This design was run with modified .lib files in place of the original ASAP7 PDK's. Gate delays, capacitances and power were changed (see the excerpt below), so these are not the results of the original ASAP7. The PDK's .lef, .gds and wire RC files are unchanged.

$ cat config.mk
export PLATFORM = asap7
export DESIGN_NAME = sirc_user_responder
export DESIGN_NICKNAME = d
export VERILOG_FILES = /design/src/rtl/sirc_pkg.sv /design/src/rtl/sirc_read_pipe.sv /design/src/rtl/sirc_user_responder.sv
export SDC_FILE = /design/constraint.sdc
export NUM_CORES = 1
export LEC_CHECK = 0
export ABC_AREA = 1
export BUFFER_PORTS_ARGS = -buffer_cell BUFx3_ASAP7_75t_R
export CAP_MARGIN = 20
export CORE_MARGIN = 1
export CORE_UTILIZATION = 57
export CORNER = WC
export CTS_BUF_LIST = BUFx2_ASAP7_75t_R
export DETAILED_ROUTE_END_ITERATION = 10
export MAX_ROUTING_LAYER = M5
export PLACE_DENSITY = 0.8
export SLEW_MARGIN = 20
export SYNTH_ARGS = -nofsm -noshare
export SYNTH_HDL_FRONTEND = slang
export SYNTH_SLANG_ARGS = --single-unit
export WC_NLDM_LIB_FILES = /design/modified/asap7sc7p5t_AO_RVT_SS_nldm_211120.lib /design/modified/asap7sc7p5t_INVBUF_RVT_SS_nldm_220122.lib /design/modified/asap7sc7p5t_OA_RVT_SS_nldm_211120.lib /design/modified/asap7sc7p5t_SIMPLE_RVT_SS_nldm_211120.lib /design/modified/asap7sc7p5t_SEQ_RVT_SS_nldm_220123.lib
$ cat constraint.sdc
# times in ps, capacitances in fF
create_clock -name clk -period 433 [get_ports clk]
set_clock_uncertainty 10 [all_clocks]
set_input_delay 86.6 -clock clk [delete_from_list [all_inputs] [get_ports clk]]
set_output_delay 86.6 -clock clk [all_outputs]
set_load 2 [all_outputs]
$ cat src/rtl/sirc_pkg.sv
// sirc_pkg: shared host-select codes and register width for the SIRC responder slice
package sirc_pkg;
  localparam logic [1:0] HOST_SEL_PARAM = 2'd0;
  localparam logic [1:0] HOST_SEL_INMEM = 2'd1;
  localparam logic [1:0] HOST_SEL_OUTMEM = 2'd2;
  localparam logic [1:0] HOST_SEL_NONE = 2'd3;
  localparam int REG_WIDTH = 32;
endpackage

$ cat src/rtl/sirc_read_pipe.sv
// sirc_read_pipe: fixed-latency valid/data return pipeline, flushed by reset
module sirc_read_pipe #(
  parameter int WIDTH = 32,
  parameter int LATENCY = 2
) (
  input  logic             clk,
  input  logic             reset,
  input  logic             inValid,
  input  logic [WIDTH-1:0] inData,
  output logic             outValid,
  output logic [WIDTH-1:0] outData
);
  logic [LATENCY-1:0] validQ;
  logic [WIDTH-1:0] dataQ [LATENCY];
  // data is forced to zero on idle slots so the output is 0 whenever valid is 0
  always_ff @(posedge clk) begin
    if (reset) begin
      validQ <= '0;
      for (int i = 0; i < LATENCY; i++) dataQ[i] <= '0;
    end else begin
      validQ[0] <= inValid;
      dataQ[0] <= inValid ? inData : '0;
      for (int i = 1; i < LATENCY; i++) begin
        validQ[i] <= validQ[i-1];
        dataQ[i] <= dataQ[i-1];
      end
    end
  end
  assign outValid = validQ[LATENCY-1];
  assign outData = dataQ[LATENCY-1];
endmodule

$ cat src/rtl/sirc_user_responder.sv
// sirc_user_responder: services user register/memory handshakes and owns the run register
module sirc_user_responder
  import sirc_pkg::*;
#(
  parameter int INMEM_BYTE_WIDTH = 1,
  parameter int OUTMEM_BYTE_WIDTH = 1,
  parameter int INMEM_ADDRESS_WIDTH = 5,
  parameter int OUTMEM_ADDRESS_WIDTH = 4,
  parameter int NUM_REGS = 4,
  parameter int READ_LATENCY = 2
) (
  input  logic                              clk,
  input  logic                              reset,
  output logic                              userRunValue,
  input  logic                              userRunClear,
  input  logic                              register32CmdReq,
  output logic                              register32CmdAck,
  input  logic [REG_WIDTH-1:0]              register32WriteData,
  input  logic [7:0]                        register32Address,
  input  logic                              register32WriteEn,
  output logic                              register32ReadDataValid,
  output logic [REG_WIDTH-1:0]              register32ReadData,
  input  logic                              inputMemoryReadReq,
  output logic                              inputMemoryReadAck,
  input  logic [INMEM_ADDRESS_WIDTH-1:0]    inputMemoryReadAdd,
  output logic                              inputMemoryReadDataValid,
  output logic [8*INMEM_BYTE_WIDTH-1:0]     inputMemoryReadData,
  input  logic                              outputMemoryWriteReq,
  output logic                              outputMemoryWriteAck,
  input  logic [OUTMEM_ADDRESS_WIDTH-1:0]   outputMemoryWriteAdd,
  input  logic [8*OUTMEM_BYTE_WIDTH-1:0]    outputMemoryWriteData,
  input  logic [OUTMEM_BYTE_WIDTH-1:0]      outputMemoryWriteByteMask,
  input  logic [1:0]                        hostSel,
  input  logic [15:0]                       hostAddr,
  input  logic                              hostWrEn,
  input  logic [31:0]                       hostWrData,
  input  logic                              hostRdEn,
  output logic [31:0]                       hostRdData,
  output logic                              hostRdValid,
  input  logic                              hostStart,
  output logic                              hostDone
);
  localparam int IW = 8 * INMEM_BYTE_WIDTH;
  localparam int OW = 8 * OUTMEM_BYTE_WIDTH;
  localparam int RW = NUM_REGS > 1 ? $clog2(NUM_REGS) : 1;
  localparam logic [16:0] NREG = 17'(NUM_REGS);
  logic [REG_WIDTH-1:0] regs [1<<RW];
  logic [IW-1:0] inMem [1<<INMEM_ADDRESS_WIDTH];
  logic [OW-1:0] outMem [1<<OUTMEM_ADDRESS_WIDTH];
  logic hostAct, userRegOk, hostRegOk, runNext;
  logic [REG_WIDTH-1:0] userRegData, hostRdNext;
  assign hostAct = hostWrEn || hostRdEn;
  assign register32CmdAck = register32CmdReq && !(hostAct && hostSel == HOST_SEL_PARAM);
  assign inputMemoryReadAck = inputMemoryReadReq && !(hostAct && hostSel == HOST_SEL_INMEM);
  assign outputMemoryWriteAck = outputMemoryWriteReq && !(hostAct && hostSel == HOST_SEL_OUTMEM);
  assign userRegOk = {9'b0, register32Address} < NREG;
  assign hostRegOk = {1'b0, hostAddr} < NREG;
  assign userRegData = userRegOk ? regs[register32Address[RW-1:0]] : '0;
  assign runNext = userRunClear ? 1'b0 : (hostStart ? 1'b1 : userRunValue);
  always_comb begin
    hostRdNext = '0;
    hostRdNext = !hostRdEn ? '0 :
                 hostSel == HOST_SEL_PARAM ? (hostRegOk ? regs[hostAddr[RW-1:0]] : '0) :
                 hostSel == HOST_SEL_INMEM ? 32'(inMem[hostAddr[INMEM_ADDRESS_WIDTH-1:0]]) :
                 hostSel == HOST_SEL_OUTMEM ? 32'(outMem[hostAddr[OUTMEM_ADDRESS_WIDTH-1:0]]) : '0;
  end
  always_ff @(posedge clk) begin
    if (reset) begin
      for (int i = 0; i < (1 << RW); i++) regs[i] <= '0;
      userRunValue <= 1'b0;
      hostDone <= 1'b0;
      hostRdData <= '0;
      hostRdValid <= 1'b0;
    end else begin
      if (hostWrEn && hostSel == HOST_SEL_PARAM && hostRegOk)
        regs[hostAddr[RW-1:0]] <= hostWrData;
      else if (register32CmdAck && register32WriteEn && userRegOk)
        regs[register32Address[RW-1:0]] <= register32WriteData;
      userRunValue <= runNext;
      hostDone <= userRunValue && !runNext;
      hostRdData <= hostRdNext;
      hostRdValid <= hostRdEn;
    end
  end
  // memory contents survive reset
  always_ff @(posedge clk) begin
    if (hostWrEn && hostSel == HOST_SEL_INMEM)
      inMem[hostAddr[INMEM_ADDRESS_WIDTH-1:0]] <= hostWrData[IW-1:0];
    if (outputMemoryWriteAck)
      for (int b = 0; b < OUTMEM_BYTE_WIDTH; b++)
        if (outputMemoryWriteByteMask[b])
          outMem[outputMemoryWriteAdd][8*b +: 8] <= outputMemoryWriteData[8*b +: 8];
  end
  sirc_read_pipe #(.WIDTH(REG_WIDTH), .LATENCY(READ_LATENCY)) regPipe (
    .clk(clk), .reset(reset),
    .inValid(register32CmdAck && !register32WriteEn), .inData(userRegData),
    .outValid(register32ReadDataValid), .outData(register32ReadData)
  );
  sirc_read_pipe #(.WIDTH(IW), .LATENCY(READ_LATENCY)) inPipe (
    .clk(clk), .reset(reset),
    .inValid(inputMemoryReadAck), .inData(inMem[inputMemoryReadAdd]),
    .outValid(inputMemoryReadDataValid), .outData(inputMemoryReadData)
  );
endmodule

$ cat asap7_excerpts/config.mk
# Some lines of asap7/config.mk
# A value set with ?= is a default, which the design's own settings replace.
export DONT_USE_CELLS          = *x1p*_ASAP7* *xp*_ASAP7*
export DONT_USE_CELLS          += SDF* ICG*
export IO_PLACER_H             ?= M4
export IO_PLACER_V             ?= M5
export PLACE_DENSITY ?= 0.60
export MIN_ROUTING_LAYER       ?= M2
export MIN_CLK_ROUTING_LAYER   ?= M4
export MAX_ROUTING_LAYER       ?= M7
$ cat asap7_excerpts/tech.lef
# Some lines of asap7/lef/asap7_tech_1x_201209.lef
LAYER M1
  TYPE ROUTING ;
  DIRECTION VERTICAL ;
  PITCH 0.036 ;
  WIDTH 0.018 ;
END M1
LAYER M2
  TYPE ROUTING ;
  DIRECTION HORIZONTAL ;
  WIDTH 0.018 ;
  PITCH 0.045 0.036 ;
END M2
LAYER M3
  TYPE ROUTING ;
  DIRECTION VERTICAL ;
  PITCH 0.036 ;
  WIDTH 0.018 ;
END M3
LAYER M4
  TYPE ROUTING ;
  DIRECTION HORIZONTAL ;
  PITCH 0.048 ;
  WIDTH 0.024 ;
END M4
LAYER M5
  TYPE ROUTING ;
  DIRECTION VERTICAL ;
  PITCH 0.048 ;
  WIDTH 0.024 ;
END M5
LAYER M6
  TYPE ROUTING ;
  DIRECTION HORIZONTAL ;
  PITCH 0.064 ;
  WIDTH 0.032 ;
END M6
LAYER M7
  TYPE ROUTING ;
  DIRECTION VERTICAL ;
  PITCH 0.064 ;
  WIDTH 0.032 ;
  TYPE ROUTING ;
  DIRECTION VERTICAL ;
END M7
# Some lines of asap7/lef/asap7sc7p5t_28_R_1x_220121a.lef
SITE asap7sc7p5t
  CLASS CORE ;
  SIZE 0.054 BY 0.270 ;
END asap7sc7p5t
$ cat asap7_excerpts/setRC.tcl
# Some lines of asap7/setRC.tcl
# kohm/um and fF/um, for estimates until the routed wires are extracted.
set_layer_rc -layer M2 -resistance 4.62311E-02 -capacitance 1.84542E-01
set_layer_rc -layer M3 -resistance 3.63251E-02 -capacitance 1.53955E-01
set_layer_rc -layer M4 -resistance 2.03083E-02 -capacitance 1.89434E-01
set_layer_rc -layer M5 -resistance 1.93005E-02 -capacitance 1.71593E-01
set_layer_rc -layer M6 -resistance 1.18619E-02 -capacitance 1.76146E-01
set_layer_rc -layer M7 -resistance 1.25311E-02 -capacitance 1.47030E-01
set_wire_rc -signal -resistance 3.23151E-02 -capacitance 1.73323E-01
set_wire_rc -clock -resistance 5.13971E-02 -capacitance 1.44549E-01
$ cat asap7_excerpts/modified/cells.lib
/* modified .lib (not the original values) */
/* An excerpt, not the whole library; the values are the modified ones that the flow read. It holds,
   for a selection of cell families, the type with the most total area after synthesis of the first
   run. Some cells of the worst setup path after synthesis of the first run are included. Delay
   tables are given for some arcs of that path, cut to the rows and columns near its slews and
   loads. Further tables are examples, with their first few index points only. Units and nominal
   conditions, the same in each file, are given once. Everything else is left out. */
/* /design/modified/asap7sc7p5t_AO_RVT_SS_nldm_211120.lib (modified) */
library (asap7sc7p5t_AO_RVT_SS_nldm_211120) {
  delay_model : table_lookup;
  capacitive_load_unit (1,ff);
  leakage_power_unit : "1pW";
  time_unit : "1ps";
  voltage_unit : "1V";
  nom_voltage : 0.63;
  lu_table_template (delay_template_7x7_x1) {
    variable_1 : input_net_transition;
    variable_2 : total_output_net_capacitance;
  }
  cell (AO21x1_ASAP7_75t_R) {
    area : 0.08748;
    leakage_power () {
      value : 3095.41;
    }
    pin (Y) {
      direction : output;
      function : "(A1 * A2) + (B)";
      timing () {
        related_pin : "A1";
        timing_sense : positive_unate;
        timing_type : combinational;
        cell_rise (delay_template_7x7_x1) {
          index_1 ("5, 10, 20");
          index_2 ("0.72, 1.44");
          values ( \
            "27.474, 33.3203", \
            "28.88, 34.7297", \
            "31.5992, 37.4108" \
          );
        }
      }
    }
    pin (A1) {
      direction : input;
      capacitance : 0.473346;
      rise_capacitance : 0.473346;
      fall_capacitance : 0.466495;
    }
    pin (A2) {
      direction : input;
      capacitance : 0.485992;
      rise_capacitance : 0.485773;
      fall_capacitance : 0.485992;
    }
    pin (B) {
      direction : input;
      capacitance : 0.48681;
      rise_capacitance : 0.483314;
      fall_capacitance : 0.48681;
    }
  }
}
/* /design/modified/asap7sc7p5t_INVBUF_RVT_SS_nldm_220122.lib (modified) */
library (asap7sc7p5t_INVBUF_RVT_SS_nldm_211120) {
  lu_table_template (delay_template_7x7_x1) {
    variable_1 : input_net_transition;
    variable_2 : total_output_net_capacitance;
  }
  cell (BUFx2_ASAP7_75t_R) {
    area : 0.0729;
    leakage_power () {
      value : 2244.22;
    }
    pin (Y) {
      direction : output;
      function : "A";
      timing () {
        related_pin : "A";
        timing_sense : positive_unate;
        timing_type : combinational;
        cell_rise (delay_template_7x7_x1) {
          index_1 ("40, 80");
          index_2 ("2.88, 5.76, 11.52");
          values ( \
            "52.4949, 64.593, 87.8508", \
            "65.4206, 77.6773, 101.099" \
          );
        }
      }
    }
    pin (A) {
      direction : input;
      capacitance : 0.653385;
      rise_capacitance : 0.653385;
      fall_capacitance : 0.653224;
    }
  }
  cell (INVx1_ASAP7_75t_R) {
    area : 0.04374;
    leakage_power () {
      value : 735.444;
    }
    pin (Y) {
      direction : output;
      function : "!A";
      timing () {
        related_pin : "A";
        timing_sense : negative_unate;
        timing_type : combinational;
        cell_rise (delay_template_7x7_x1) {
          index_1 ("5, 10, 20");
          index_2 ("0.72, 1.44, 2.88");
          values ( \
            "7.94882, 11.6986, 19.103", \
            "9.3644, 13.1401, 20.5529", \
            "12.168, 16.023, 23.4525" \
          );
        }
      }
    }
    pin (A) {
      direction : input;
      capacitance : 0.61928;
      rise_capacitance : 0.61928;
      fall_capacitance : 0.61858;
    }
  }
}
/* /design/modified/asap7sc7p5t_OA_RVT_SS_nldm_211120.lib (modified) */
library (asap7sc7p5t_OA_RVT_SS_nldm_211120) {
  lu_table_template (delay_template_7x7_x1) {
    variable_1 : input_net_transition;
    variable_2 : total_output_net_capacitance;
  }
  power_lut_template (power_template_7x7_x1) {
    variable_1 : input_transition_time;
    variable_2 : total_output_net_capacitance;
  }
  cell (OA21x2_ASAP7_75t_R) {
    area : 0.10206;
    leakage_power () {
      value : 2296.03;
    }
    pin (Y) {
      direction : output;
      function : "(A1 * B) + (A2 * B)";
      internal_power () {
        related_pin : "B";
        when : "(!A1 * A2)";
        rise_power (power_template_7x7_x1) {
          index_1 ("5, 10, 20");
          index_2 ("1.44, 2.88, 5.76");
          values ( \
            "0.196845, 0.205492, 0.213549", \
            "0.194091, 0.202434, 0.210629", \
            "0.189439, 0.196994, 0.205178" \
          );
        }
      }
    }
    pin (A1) {
      direction : input;
      capacitance : 0.584826;
      rise_capacitance : 0.579497;
      fall_capacitance : 0.584826;
    }
    pin (A2) {
      direction : input;
      capacitance : 0.618933;
      rise_capacitance : 0.618933;
      fall_capacitance : 0.618045;
    }
    pin (B) {
      direction : input;
      capacitance : 0.606033;
      rise_capacitance : 0.606033;
      fall_capacitance : 0.599124;
    }
  }
  cell (OAI21x1_ASAP7_75t_R) {
    area : 0.11664;
    pin (Y) {
      direction : output;
      function : "(!A1 * !A2) + (!B)";
      timing () {
        related_pin : "A2";
        timing_sense : negative_unate;
        timing_type : combinational;
        cell_rise (delay_template_7x7_x1) {
          index_1 ("10, 20");
          index_2 ("2.88, 5.76");
          values ( \
            "20.8359, 33.4447", \
            "22.5763, 35.2497" \
          );
        }
      }
    }
    pin (A1) {
      direction : input;
      capacitance : 1.17219;
      rise_capacitance : 1.17219;
      fall_capacitance : 1.16107;
    }
    pin (A2) {
      direction : input;
      capacitance : 0.996778;
      rise_capacitance : 0.996778;
      fall_capacitance : 0.994649;
    }
    pin (B) {
      direction : input;
      capacitance : 1.33102;
      rise_capacitance : 1.32997;
      fall_capacitance : 1.33102;
    }
  }
}
/* /design/modified/asap7sc7p5t_SIMPLE_RVT_SS_nldm_211120.lib (modified) */
library (asap7sc7p5t_SIMPLE_RVT_SS_nldm_211120) {
  lu_table_template (delay_template_7x7_x1) {
    variable_1 : input_net_transition;
    variable_2 : total_output_net_capacitance;
  }
  power_lut_template (power_template_7x7_x1) {
    variable_1 : input_transition_time;
    variable_2 : total_output_net_capacitance;
  }
  cell (AND2x2_ASAP7_75t_R) {
    area : 0.08748;
    leakage_power () {
      value : 3432.86;
    }
    pin (Y) {
      direction : output;
      function : "(A * B)";
      timing () {
        related_pin : "A";
        timing_sense : positive_unate;
        timing_type : combinational;
        cell_rise (delay_template_7x7_x1) {
          index_1 ("5, 10, 20");
          index_2 ("1.44, 2.88");
          values ( \
            "32.298, 38.7741", \
            "33.9256, 40.3985", \
            "36.9156, 43.3683" \
          );
        }
      }
    }
    pin (A) {
      direction : input;
      capacitance : 0.483296;
      rise_capacitance : 0.483296;
      fall_capacitance : 0.472126;
    }
    pin (B) {
      direction : input;
      capacitance : 0.529619;
      rise_capacitance : 0.529079;
      fall_capacitance : 0.529619;
    }
  }
  cell (NAND2x1_ASAP7_75t_R) {
    area : 0.08748;
    leakage_power () {
      value : 1591.04;
    }
    pin (Y) {
      direction : output;
      function : "(!A) + (!B)";
      timing () {
        related_pin : "B";
        timing_sense : negative_unate;
        timing_type : combinational;
        cell_fall (delay_template_7x7_x1) {
          index_1 ("10, 20, 40, 80");
          index_2 ("0.72, 1.44");
          values ( \
            "7.91497, 10.2976", \
            "10.1027, 12.8177", \
            "13.0404, 16.7687", \
            "16.6927, 21.807" \
          );
        }
      }
    }
    pin (A) {
      direction : input;
      capacitance : 1.19312;
      rise_capacitance : 1.19312;
      fall_capacitance : 1.15122;
    }
    pin (B) {
      direction : input;
      capacitance : 1.19253;
      rise_capacitance : 1.19241;
      fall_capacitance : 1.19253;
    }
  }
  cell (NOR2x1_ASAP7_75t_R) {
    area : 0.08748;
    leakage_power () {
      value : 1217.28;
    }
    pin (Y) {
      direction : output;
      function : "(!A * !B)";
      timing () {
        related_pin : "A";
        timing_sense : negative_unate;
        timing_type : combinational;
        cell_rise (delay_template_7x7_x1) {
          index_1 ("10, 20, 40");
          index_2 ("0.72, 1.44, 2.88");
          values ( \
            "10.748, 13.9804, 20.3536", \
            "12.6975, 15.954, 22.366", \
            "15.384, 19.2569, 25.9935" \
          );
        }
      }
      internal_power () {
        related_pin : "B";
        rise_power (power_template_7x7_x1) {
          index_1 ("5, 10");
          index_2 ("0.72, 1.44, 2.88");
          values ( \
            "0.223829, 0.227086, 0.228875", \
            "0.217828, 0.221735, 0.225004" \
          );
        }
      }
    }
    pin (A) {
      direction : input;
      capacitance : 0.836782;
      rise_capacitance : 0.812652;
      fall_capacitance : 0.836782;
    }
    pin (B) {
      direction : input;
      capacitance : 0.850532;
      rise_capacitance : 0.850532;
      fall_capacitance : 0.848999;
    }
  }
  cell (OR3x1_ASAP7_75t_R) {
    area : 0.08748;
    leakage_power () {
      value : 1586.3;
    }
    pin (Y) {
      direction : output;
      function : "(A) + (B) + (C)";
      timing () {
        related_pin : "A";
        timing_sense : positive_unate;
        timing_type : combinational;
        cell_rise (delay_template_7x7_x1) {
          index_1 ("5, 10, 20");
          index_2 ("0.72, 1.44, 2.88");
          values ( \
            "16.5557, 20.7498, 28.7867", \
            "18.0566, 22.2713, 30.346", \
            "21.0497, 25.2421, 33.2251" \
          );
        }
      }
    }
    pin (A) {
      direction : input;
      capacitance : 0.730408;
      rise_capacitance : 0.730408;
      fall_capacitance : 0.729424;
    }
    pin (B) {
      direction : input;
      capacitance : 0.679501;
      rise_capacitance : 0.670731;
      fall_capacitance : 0.679501;
    }
    pin (C) {
      direction : input;
      capacitance : 0.680194;
      rise_capacitance : 0.668312;
      fall_capacitance : 0.680194;
    }
  }
}
/* /design/modified/asap7sc7p5t_SEQ_RVT_SS_nldm_220123.lib (modified) */
library (asap7sc7p5t_SEQ_RVT_SS_nldm_220123) {
  lu_table_template (delay_template_7x7) {
    variable_1 : input_net_transition;
    variable_2 : total_output_net_capacitance;
  }
  power_lut_template (passive_power_template_7x1) {
    variable_1 : input_transition_time;
  }
  cell (DFFHQNx1_ASAP7_75t_R) {
    area : 0.2916;
    leakage_power () {
      value : 5226.08;
    }
    pin (QN) {
      direction : output;
      function : "IQN";
      timing () {
        related_pin : "CLK";
        timing_sense : non_unate;
        timing_type : rising_edge;
        cell_rise (delay_template_7x7) {
          index_1 ("5, 10");
          index_2 ("0.72, 1.44");
          values ( \
            "49.6033, 55.105", \
            "50.9044, 56.4023" \
          );
        }
      }
    }
    pin (CLK) {
      direction : input;
      capacitance : 0.451104;
      rise_capacitance : 0.451033;
      fall_capacitance : 0.451104;
      internal_power () {
        when : "(!D * !QN)";
        fall_power (passive_power_template_7x1) {
          index_1 ("5, 10, 20");
          values ( \
            "0.514484, 0.512087, 0.507416" \
          );
        }
      }
    }
    pin (D) {
      direction : input;
      capacitance : 0.529973;
      rise_capacitance : 0.529973;
      fall_capacitance : 0.523844;
    }
    ff (IQN,IQNN) {
      clocked_on : "CLK";
      next_state : "!D";
    }
  }
}
Results with the modified .lib:
Cells and area after synthesis of the first run, for the excerpt's cell types

Instances and area:

| library cell                  | number | area (um2) |
|---|---|---|
| DFFHQNx1                      | 631    | 184.000 |
| NOR2x1                        | 746    | 65.260 |
| OA21x2                        | 373    | 38.068 |
| AO21x1                        | 417    | 36.479 |
| OAI21x1                       | 206    | 24.028 |
| BUFx2                         | 296    | 21.578 |
| NAND2x1                       | 198    | 17.321 |
| INVx1                         | 310    | 13.559 |
| OR3x1                         | 138    | 12.072 |
| AND2x2                        | 5      | 0.437 |
| types not in the excerpt (15) | 575    | 79.505 |
| total                         | 3895   | 492.308 |

Worst setup path after synthesis of the first run, arc by arc

Ideal clock, no wire load.

Kind: input to register
Input arrival: 86.6 ps

Arc by arc:

| library cell | pins    | edges        | input slew (ps) | output load (fF) | arc delay (ps) |
|---|---|---|---|---|---|
| BUFx3        | A to Y  | fall to fall | 0.0             | 10.34            | 50.2 |
| NOR2x2       | B to Y  | fall to rise | 51.3            | 6.94             | 30.4 |
| NAND2x1      | B to Y  | rise to fall | 43.2            | 0.84             | 14.0 |
| NOR2x1       | A to Y  | fall to rise | 15.3            | 2.31             | 18.9 |
| NAND2x2      | A to Y  | rise to fall | 27.3            | 6.50             | 20.6 |
| NOR2x1       | B to Y  | fall to rise | 27.8            | 2.36             | 20.4 |
| NAND2x1      | B to Y  | rise to fall | 29.5            | 0.99             | 12.7 |
| OAI21x1      | A2 to Y | fall to rise | 14.9            | 5.60             | 33.6 |
| BUFx2        | A to Y  | rise to rise | 62.2            | 10.35            | 90.4 |
| NOR3x1       | B to Y  | rise to fall | 98.6            | 0.84             | 27.9 |
| NOR2x1       | A to Y  | fall to rise | 26.0            | 0.53             | 12.6 |

Data arrival time: 418.4 ps
Required time: 402.9 ps
Setup slack: -15.5 ps

Results with the modified .lib:
==> results of run 1 <==
logic make-up after synthesis:
| group | count (synthesis) | share of synthesized area (%) |
|---|---|---|
| buffers and inverters | 674 | 8.40 |
| AO/OA/AOI/OAI | 1334 | 29.5 |
| AND/OR/NAND/NOR | 1256 | 24.7 |
| flip-flops | 631 | 37.4 |
cell usage after synthesis (all sizes together):
cell,count
DFFHQN,631
AND2,5
AND3,3
OAI21,206
OA22,40
NAND2,202
OA211,28
INV,318
NAND3,10
BUF,356
NOR2,758
OA21,373
NOR3,139
AOI21,49
OAI22,199
OR3,138
AO22,22
OR2,1
AO21,417
registers in the layout, summed over array words and instances (netlist names):
name	cells
inMem	256
outMem	128
regs	128
regPipe.dataQ	64
hostRdData	32
inPipe.dataQ	16
inPipe.validQ	2
regPipe.validQ	2
hostDone	1
hostRdValid	1
userRunValue	1
per-layer routing:
metal  GRT usage, %  wire length (um)  vias up  part of all wire, %
M7                -                 0        -                    0
M1                -                 -    14344                    -
M6                -                 0        0                    0
M3             32.6              6580     3315                   49
M4             3.84              1970      341                   15
M5             2.67               350        0                  2.6
M2             36.5              4460    20853                   33
metrics by stage:
| step | hold WS [ps] | worst slack [ps] | utilization [%] | total power (uW) | cells |
|---|---|---|---|---|---|
| floorplan | 37.9 | 3.14 | - | 2740 | 3895 |
| global placement | 37.9 | -22.6 | 60.2 | 2860 | 4209 |
| detailed placement | 38.1 | -24.9 | 60.2 | 2870 | 4209 |
| CTS | 0.335 | -73.4 | 65.9 | 3640 | 4881 |
| global route | -13.3 | -107 | 66.1 | 3760 | 4909 |
| finish | 14.7 | -68.7 | 66.1 | 3670 | 4909 |
worst max-delay path: cells and delay by family (launching register included):
| kind | cells | cell delay (ps) |
|---|---|---|
| buffers and inverters | 2 | 56 |
| DFF | 1 | 71 |
final timing paths:
check	startpoint	to	slack (ps)	cells after the start
min	regPipe.dataQ[0][16]	regPipe.dataQ[0][48]	15	1
max	regPipe.dataQ[0][51]	register32ReadData[19]	-69	2
max reg2reg	inMem[14][7]	inPipe.dataQ[0][7]	35	10
min reg2reg	regPipe.dataQ[0][16]	regPipe.dataQ[0][48]	15	1
power by group through the flow:
| stage | Clock [uW] | Combinational [uW] | Sequential (uW) |
|---|---|---|---|
| 2_1_floorplan | 0 | 730 | 2010 |
| 3_3_place_gp | 0 | 834 | 2030 |
| 3_5_place_dp | 0 | 841 | 2030 |
| 4_1_cts | 767 | 909 | 1970 |
| 5_1_grt | 823 | 954 | 1980 |
| 6_report | 779 | 925 | 1970 |
area by class of cell:
class                   count  area [um2]  share of cell area, %
multi-input cells        2590         267                   47.2
flip-flops and latches    631         184                   32.5
repair buffers            943        81.8                   14.5
inverters                 318        14.2                   2.51
well taps                 271        7.90                   1.40
clock buffers             105        7.65                   1.35
clock inverters            51        2.80                  0.495
what timing repair did:
item	4_1_cts	5_1_grt
endpoints found under the hold margin	631	142
resized for setup	3	4
hold buffers	516	29
pin swaps	0	0
endpoints found under the setup margin	77	93
setup buffers	0	1
==> flow_metrics.py, run 1 <==
metrics = {
    "run_status": {
        "status": "finished with violations",
        "violations": "setup timing",
    },
    "worst_setup_path": {
        "cpPeakStageDelay_ps": 71,
        "path_max_fanout": 1,
        "worstSetupPathType": "reg -> out",
        "cp_slowest_cell": "DFFHQNx1",
        "crit_required_ps": 336,
        "crit_chain": "INVx1 > BUFx3",
        "worstSetupEndpointType": "primary output",
        "arrival_ps": 405,
        "startpoint_type": "flop",
    },
    "die": {
        "floorplan.rows": 108,
        "core-area_um2": 855,
        "die_w_um": 31.4,
        "ios": 198,
        "die_area_um2": 985,
        "die_height_um": 31.4,
        "start_util_pct": 57.6,
    },
    "min_path": {
        "hp-class": "reg -> reg",
    },
    "clocking": {
        "cts.clk_slew.worst_paths_ps": 76,
        "clockRootBuffer": "BUFx2",
        "cts_buffers": 90,
        "clk_latency_ps": 281,
        "cts_tree": "done",
        "numClockSinks": 631,
        "clockBufferDepth": 3,
        "htree_levels": 3,
    },
    "yosys": {
        "synth_nets": 4013,
        "yosysWarnings": 1,
        "yosysTopAreaCellShare_pct": 37.4,
        "ys_seq_area_share_pct": 37.4,
        "synth.avg_cell_area_um2": 0.126,
        "synth_top_cell_by_area": "DFFHQNx1",
        "synth_cell_types": 25,
        "syn_area_um2": 492,
        "synth_area_leaders": "DFFHQNx1 37%, NOR2x1 13%, OA21x2 7.7%",
        "syn_inst": 3895,
        "ys_ff_latch": 631,
    },
    "finish": {
        "area_delta_synth_final_pct": 14.8,
        "fill_cells": 3971,
        "antennaDiodeCount": 0,
        "final_common_cell": "NOR2x1",
        "final_cell_mix": "746 x NOR2x1, 704 x BUFx2, 631 x DFFHQNx1",
        "drive_gt1_share_pct": 33.2,
        "design_area_um2": 565,
        "fin_nets": 4692,
    },
    "timing": {
        "final_hold_viol_count": 0,
        "timing.slew.headroom_pct": 25.0,
        "drv_slew": 0,
        "grt_setup_unrepaired": "true",
        "setup_viol": 105,
        "fmax_mhz": 1990,
        "setup_ws_ps": -68.7,
        "worstMarginPinSlew_ps": 240,
        "tns_ps": -4467,
        "final.min_clock_period_ps": 502,
        "post-route-period-util_pct": 116,
    },
    "placed_design": {
        "hpwlAfterDp_mm": 8.03,
        "io_buffers": 197,
        "gp_congestion": 0.673,
        "post_dp_cell_area_um2": 515,
    },
    "grt": {
        "grt_overflow": 0,
        "grt_max_degree": 72,
        "grt_first_pass_wirelength_mm": 19.6,
        "grt_pass1_vias": 34442,
        "track_usage_pct": 20.3,
    },
    "power": {
        "combPwrFrac_pct": 25.2,
        "clkPwrFrac_pct": 21.2,
        "p_leak_uw": 8.74,
        "peakVddDrop_mv": 2.34,
        "seq_power_share_pct": 53.6,
        "power.density_nw_per_um2": 6490,
        "swShare_pct": 28.5,
        "p_sw_uw": 1040,
        "p_int_uw": 2620,
    },
    "route": {
        "antenna_left": 0,
        "vias_per_cell": 7.91,
        "vias": 38853,
        "drtIter0Drc": 676,
        "drc": 0,
        "drt_first_pass_iters": 4,
        "routed_wl_mm": 13.4,
        "wl_per_cell_um": 2.72,
    },
    "flow_run": {
        "drv_cap": 0,
    },
}
Note: power is estimated with default switching activity, not from simulation.
==> inputs of run 2 (changes only) <==
- HOLD_SLACK_MARGIN: not set -> 3.0
- PLACE_DENSITY: 0.8 -> not set
- PLACE_DENSITY_LB_ADDON: not set -> 0.3
Results with the modified .lib:
==> run 2 against run 1 <==
Compared with the run above: the flow still finishes with violations (setup timing); critical path depth unchanged; global-route usage up 0.28 points; via count down 0.26%; flip-flop and latch count unchanged; maximum frequency up 1.4%; sequential power about the same; first-iteration DRC count up 5.0%.
==> flow_metrics.py, run 2 (same netlist as run 1, synthesis figures left out) <==
metrics = {
    "timing": {
        "tns_ps": -4236,
        "final_hold_viol_count": 0,
        "final.min_clock_period_ps": 495,
        "timing.slew.headroom_pct": 24.5,
        "post-route-period-util_pct": 114,
        "drv_slew": 0,
        "fmax_mhz": 2020,
        "setup_viol": 98,
        "grt_setup_unrepaired": "true",
        "setup_ws_ps": -61.8,
        "hold_slack_ps": 14.0,
        "worstMarginPinSlew_ps": 242,
    },
    "placed_design": {
        "io_buffers": 197,
        "post_dp_cell_area_um2": 515,
        "hpwlAfterDp_mm": 8.32,
        "place_worst_setup_slack_ps": -23.2,
        "gp_congestion": 0.668,
    },
    "finish": {
        "fill_cells": 4163,
        "drive_gt1_share_pct": 33.6,
        "final_util_pct": 66.3,
        "design_area_um2": 567,
        "antennaDiodeCount": 0,
        "fin_nets": 4706,
        "final_cell_mix": "745 x NOR2x1, 716 x BUFx2, 631 x DFFHQNx1",
        "area_delta_synth_final_pct": 15.1,
        "final_common_cell": "NOR2x1",
        "largest_reg_flops": 256,
    },
    "clocking": {
        "clk_latency_ps": 275,
        "cts.clk_slew.worst_paths_ps": 62,
        "clockBufferDepth": 3,
        "numClockSinks": 631,
        "htree_levels": 3,
        "cts_buffers": 90,
        "clockRootBuffer": "BUFx2",
        "cts_tree": "done",
    },
    "power": {
        "combPwrFrac_pct": 25.2,
        "peakVddDrop_mv": 2.26,
        "swShare_pct": 28.3,
        "power.density_nw_per_um2": 6490,
        "p_int_uw": 2620,
        "p_leak_uw": 8.77,
        "p_sw_uw": 1040,
        "clkPwrFrac_pct": 21.3,
        "seq_power_share_pct": 53.6,
    },
    "die": {
        "start_util_pct": 57.6,
        "core-area_um2": 855,
        "ios": 198,
        "die_area_um2": 985,
        "die_height_um": 31.4,
        "floorplan.rows": 108,
        "die_w_um": 31.4,
    },
    "route": {
        "vias": 38753,
        "drt_first_pass_iters": 5,
        "wl_per_cell_um": 2.72,
        "antenna_left": 0,
        "vias_per_cell": 7.87,
        "m2_length_mm": 4.66,
        "wl_m4_mm": 1.91,
        "route.m3.wl_mm": 6.48,
        "routed_wl_mm": 13.4,
        "drc": 0,
        "drtIter0Drc": 710,
    },
    "flow_run": {
        "drv_cap": 0,
    },
    "worst_setup_path": {
        "path_max_fanout": 1,
        "startpoint_type": "flop",
        "worstSetupEndpointType": "primary output",
        "arrival_ps": 398,
        "worstSetupPathType": "reg -> out",
        "crit_required_ps": 336,
    },
    "grt": {
        "grt_pass1_vias": 33991,
        "track_usage_pct": 20.6,
        "grt_overflow": 0,
        "grt_first_pass_wirelength_mm": 19.8,
        "grt_max_degree": 45,
    },
    "run_status": {
        "violations": "setup timing",
        "status": "finished with violations",
    },
    "min_path": {
        "hp-class": "reg -> reg",
    },
}
==> run 2: final cells by class <==
cell class | instances | area (um2) | share of cell area [%]
clock buffers | 111 | 8.09 | 1.43
clock inverters | 47 | 2.45 | 0.432
inverters | 318 | 14.3 | 2.52
multi-input cells | 2590 | 267 | 47.1
flip-flops and latches | 631 | 184 | 32.5
well taps | 271 | 7.90 | 1.39
repair buffers | 957 | 82.8 | 14.6
==> run 2: path summary, 6_finish.rpt <==
path / start / endpoint / slack [ps] / cells past startpoint
max: hostRdData[2] / hostRdData[2] / -62 / 2
min: regPipe.dataQ[0][13] / regPipe.dataQ[0][45] / 14 / 1
max reg2reg: inMem[31][6] / inPipe.dataQ[0][6] / 44 / 11
min reg2reg: regPipe.dataQ[0][13] / regPipe.dataQ[0][45] / 14 / 1
==> run 2: through the flow <==
stage,power [uW],std cells
after floorplan,2740,3895
after global placement,2870,4212
after detailed placement,2870,4212
after CTS,3650,4901
after global routing,3760,4925
final,3670,4925
==> run 2: critical path: stages (launching register included) <==
cell and delay [ps]:
DFFHQNx1 71, INVx1 17, BUFx3 40
==> run 2: power groups by stage <==
stage               sequential [uW]  combinational [uW]  clock [uW]
floorplan                      2010                 730           0
global route                   1980                 957         828
detailed placement             2030                 842           0
finish                         1970                 926         781
CTS                            1970                 911         772
global placement               2030                 836           0
==> run 2: repair_timing <==
item / CTS / global route
endpoints found under the hold margin: 624 / 138
hold buffers: 530 / 26
setup endpoints to repair: 77 / 97
setup buffers: 1 / 1
==> run 2: metal layers <==
layer	share of wire, %	global-route usage (%)
M2	35	37.7
M3	48	32.0
M4	14	4.16
M5	2.7	3.02
M6	0	-
M7	0	-
==> inputs of run 3 (changes only) <==
- SYNTH_HIERARCHICAL: not set -> 1
- SYNTH_MINIMUM_KEEP_SIZE: not set -> 0
Results with the modified .lib:
==> run 3 against run 2 <==
Compared with the run above: the run still ends with setup timing unresolved; first-iteration DRC count fell by 3.4%; setup slack improved by 2.8 ps; synthesized cell count rose by 3.2%; die area rose by 3.9%; critical path depth did not move; combinational power fell by 4.4%; register-to-register slack got worse by 25 ps.
==> flow_metrics.py, run 3 <==
metrics = {
    "yosys": {
        "yosys-top-cells-count": "824 x NOR2x1, 631 x DFFHQNx1, 437 x OA21x2, 409 x AO21x1, 332 x INVx1",
        "synth_area_leaders": "DFFHQNx1 36%, NOR2x1 14%, OA21x2 8.7%",
        "synth_cell_types": 29,
        "ys_seq_area_share_pct": 35.9,
        "yosysTopAreaCellShare_pct": 35.9,
        "syn_inst": 4020,
        "synth.avg_cell_area_um2": 0.128,
        "synth-async-reset-ratio_pct": 0,
        "ys.flop_type": "DFFHQNx1",
        "ys_ff_latch": 631,
        "post-synth-top-count-cell": "NOR2x1",
        "synth_nets": 4138,
        "syn_area_um2": 513,
        "yosysWarnings": 34,
        "synth_top_cell_by_area": "DFFHQNx1",
    },
    "clocking": {
        "clk_latency_ps": 273,
        "cts_buffers": 92,
        "cts_tree": "done",
        "clockBufferDepth": 3,
        "numClockSinks": 631,
        "cts.clk_slew.worst_paths_ps": 68,
        "clockRootBuffer": "BUFx2",
        "htree_levels": 3,
    },
    "grt": {
        "track_usage_pct": 19.8,
        "grt_max_degree": 49,
        "grt_first_pass_wirelength_mm": 19.9,
        "grt_pass1_vias": 35386,
        "grt_overflow": 0,
    },
    "route": {
        "wl_per_cell_um": 2.57,
        "drt_first_pass_iters": 4,
        "drtIter0Drc": 686,
        "routed_wl_mm": 13.3,
        "antenna_left": 0,
        "vias": 39301,
        "drc": 0,
        "vias_per_cell": 7.59,
    },
    "die": {
        "ios": 198,
        "die_w_um": 32.0,
        "core-area_um2": 889,
        "die_height_um": 32.0,
        "floorplan.rows": 110,
        "start_util_pct": 57.7,
        "die_area_um2": 1020,
    },
    "placed_design": {
        "io_buffers": 197,
        "post_dp_cell_area_um2": 532,
        "gp_congestion": 0.674,
        "hpwlAfterDp_mm": 8.60,
    },
    "finish": {
        "fill_cells": 4374,
        "antennaDiodeCount": 0,
        "largest_reg_flops": 256,
        "design_area_um2": 591,
        "final_common_cell": "BUFx2",
        "final_cell_mix": "830 x BUFx2, 824 x NOR2x1, 631 x DFFHQNx1",
        "drive_gt1_share_pct": 36.8,
        "area_delta_synth_final_pct": 15.3,
        "fin_nets": 4957,
    },
    "timing": {
        "setup_ws_ps": -59.0,
        "drv_slew": 0,
        "fmax_mhz": 2030,
        "grt_setup_unrepaired": "true",
        "setup_viol": 100,
        "final_hold_viol_count": 0,
        "final.min_clock_period_ps": 492,
        "worstMarginPinSlew_ps": 243,
        "hold_slack_ps": 6.69,
        "timing.slew.headroom_pct": 24.1,
        "post-route-period-util_pct": 114,
    },
    "worst_setup_path": {
        "reg2reg_to": "inPipe/dataQ[0][7]",
        "worst_r2r_path_depth": 11,
        "startpoint_type": "flop",
        "cp_slowest_cell": "DFFHQNx1",
        "worstSetupEndpointType": "primary output",
        "crit-reg2reg-launch": "inMem[17][7]",
        "path_max_fanout": 1,
        "cpPeakStageDelay_ps": 69,
        "worstSetupPathType": "reg -> out",
        "rrSetupSlack_ps": 20,
        "arrival_ps": 395,
        "crit_required_ps": 336,
        "crit_chain": "INVx1 > BUFx3",
    },
    "run_status": {
        "status": "finished with violations",
        "violations": "setup timing",
    },
    "flow_run": {
        "drv_cap": 0,
    },
    "min_path": {
        "hold_depth": 1,
        "worstHoldStart": "regPipe/dataQ[0][7]",
        "hp-class": "reg -> reg",
        "worstHoldEndpoint": "regPipe/dataQ[0][39]",
    },
    "power": {
        "power.density_nw_per_um2": 6080,
        "power_uw": 3590,
        "p_leak_uw": 9.55,
        "peakVddDrop_mv": 2.63,
    },
}
==> run 3: cell types whose count changed after synthesis, sizes merged, moves of 30 or more <==
cell   before  now
NOR2      758  897
NAND2     202  104
OA21      373  437
OAI22     199  250
OR3       138    4
INV       318  348
AND3        3  131
==> run 3: metal layers <==
metal  track usage [%]  part of all wire, %  routed length, um
M7                   -                    0                  0
M6                   -                    0                  0
M5                2.55                  2.4                325
M4                3.40                   13               1670
M3                32.0                   50               6660
M2                35.6                   35               4660
==> run 3: logic make-up after synthesis <==
| kind of cell | after synthesis | synth area share [%] |
|---|---|---|
| AOI/OAI and AO/OA | 1363 | 29.0 |
| buffers and inverters | 707 | 9.60 |
| and+or+nand+nor | 1319 | 25.5 |
| DFF | 631 | 35.9 |
==> run 3: report_power, final <==
group	total [uW]	switching [uW]	internal, uW	leakage, uW
sequential	1930	140	1780	3.18
clock	778	505	273	0.152
combinational	885	355	524	6.22
==> run 3: worst max-delay path by stage <==
stage                          startpoint                 end  slack (ps)  cells past startpoint
floorplan           inputMemoryReadAdd[0]  inPipe/dataQ[0][1]           3                     12
global placement              hostAddr[0]      hostRdData[11]         -46                      8
detailed placement            hostAddr[0]      hostRdData[14]         -53                      8
CTS                         hostRdData[7]       hostRdData[7]         -69                      2
global route                     hostDone            hostDone         -99                      2
finish                           hostDone            hostDone         -59                      2
==> run 3: final cells by class <==
type | instances | area [um2] | share of cell area, %
Clock buffer | 112 | 8.16 | 1.38
Clock inverter | 46 | 2.39 | 0.404
Inverter | 348 | 15.7 | 2.65
Multi-Input combinational cell | 2682 | 279 | 47.3
Sequential cell | 631 | 184 | 31.1
Tap cell | 276 | 8.05 | 1.36
Timing Repair Buffer | 1084 | 93.4 | 15.8
==> run 3: through the flow <==
step / utilization, % / setup slack, ps / setup TNS, ps / instances
3_5_place_dp: 59.9 / -53.3 / -9773 / 4366
3_3_place_gp: 59.9 / -46.4 / -9169 / 4366
6_report: 66.5 / -59.0 / -3377 / 5179
4_1_cts: 66.1 / -69.4 / -4758 / 5138
5_1_grt: 66.5 / -98.6 / -6145 / 5179
2_1_floorplan: - / 2.58 / 0 / 4020
==> run 3: worst max-delay path: cells and delay by family, from the launching register on <==
family	cells	cell delay [ps]
flops	1	69
buf+inv	2	53
==> run 3: what timing repair did <==
item	4_1_cts	5_1_grt
endpoints found under the hold margin	605	155
setup buffers	1	0
hold buffers	614	44
endpoints found under the setup margin	78	112
cloned	0	0
pin swaps	0	1
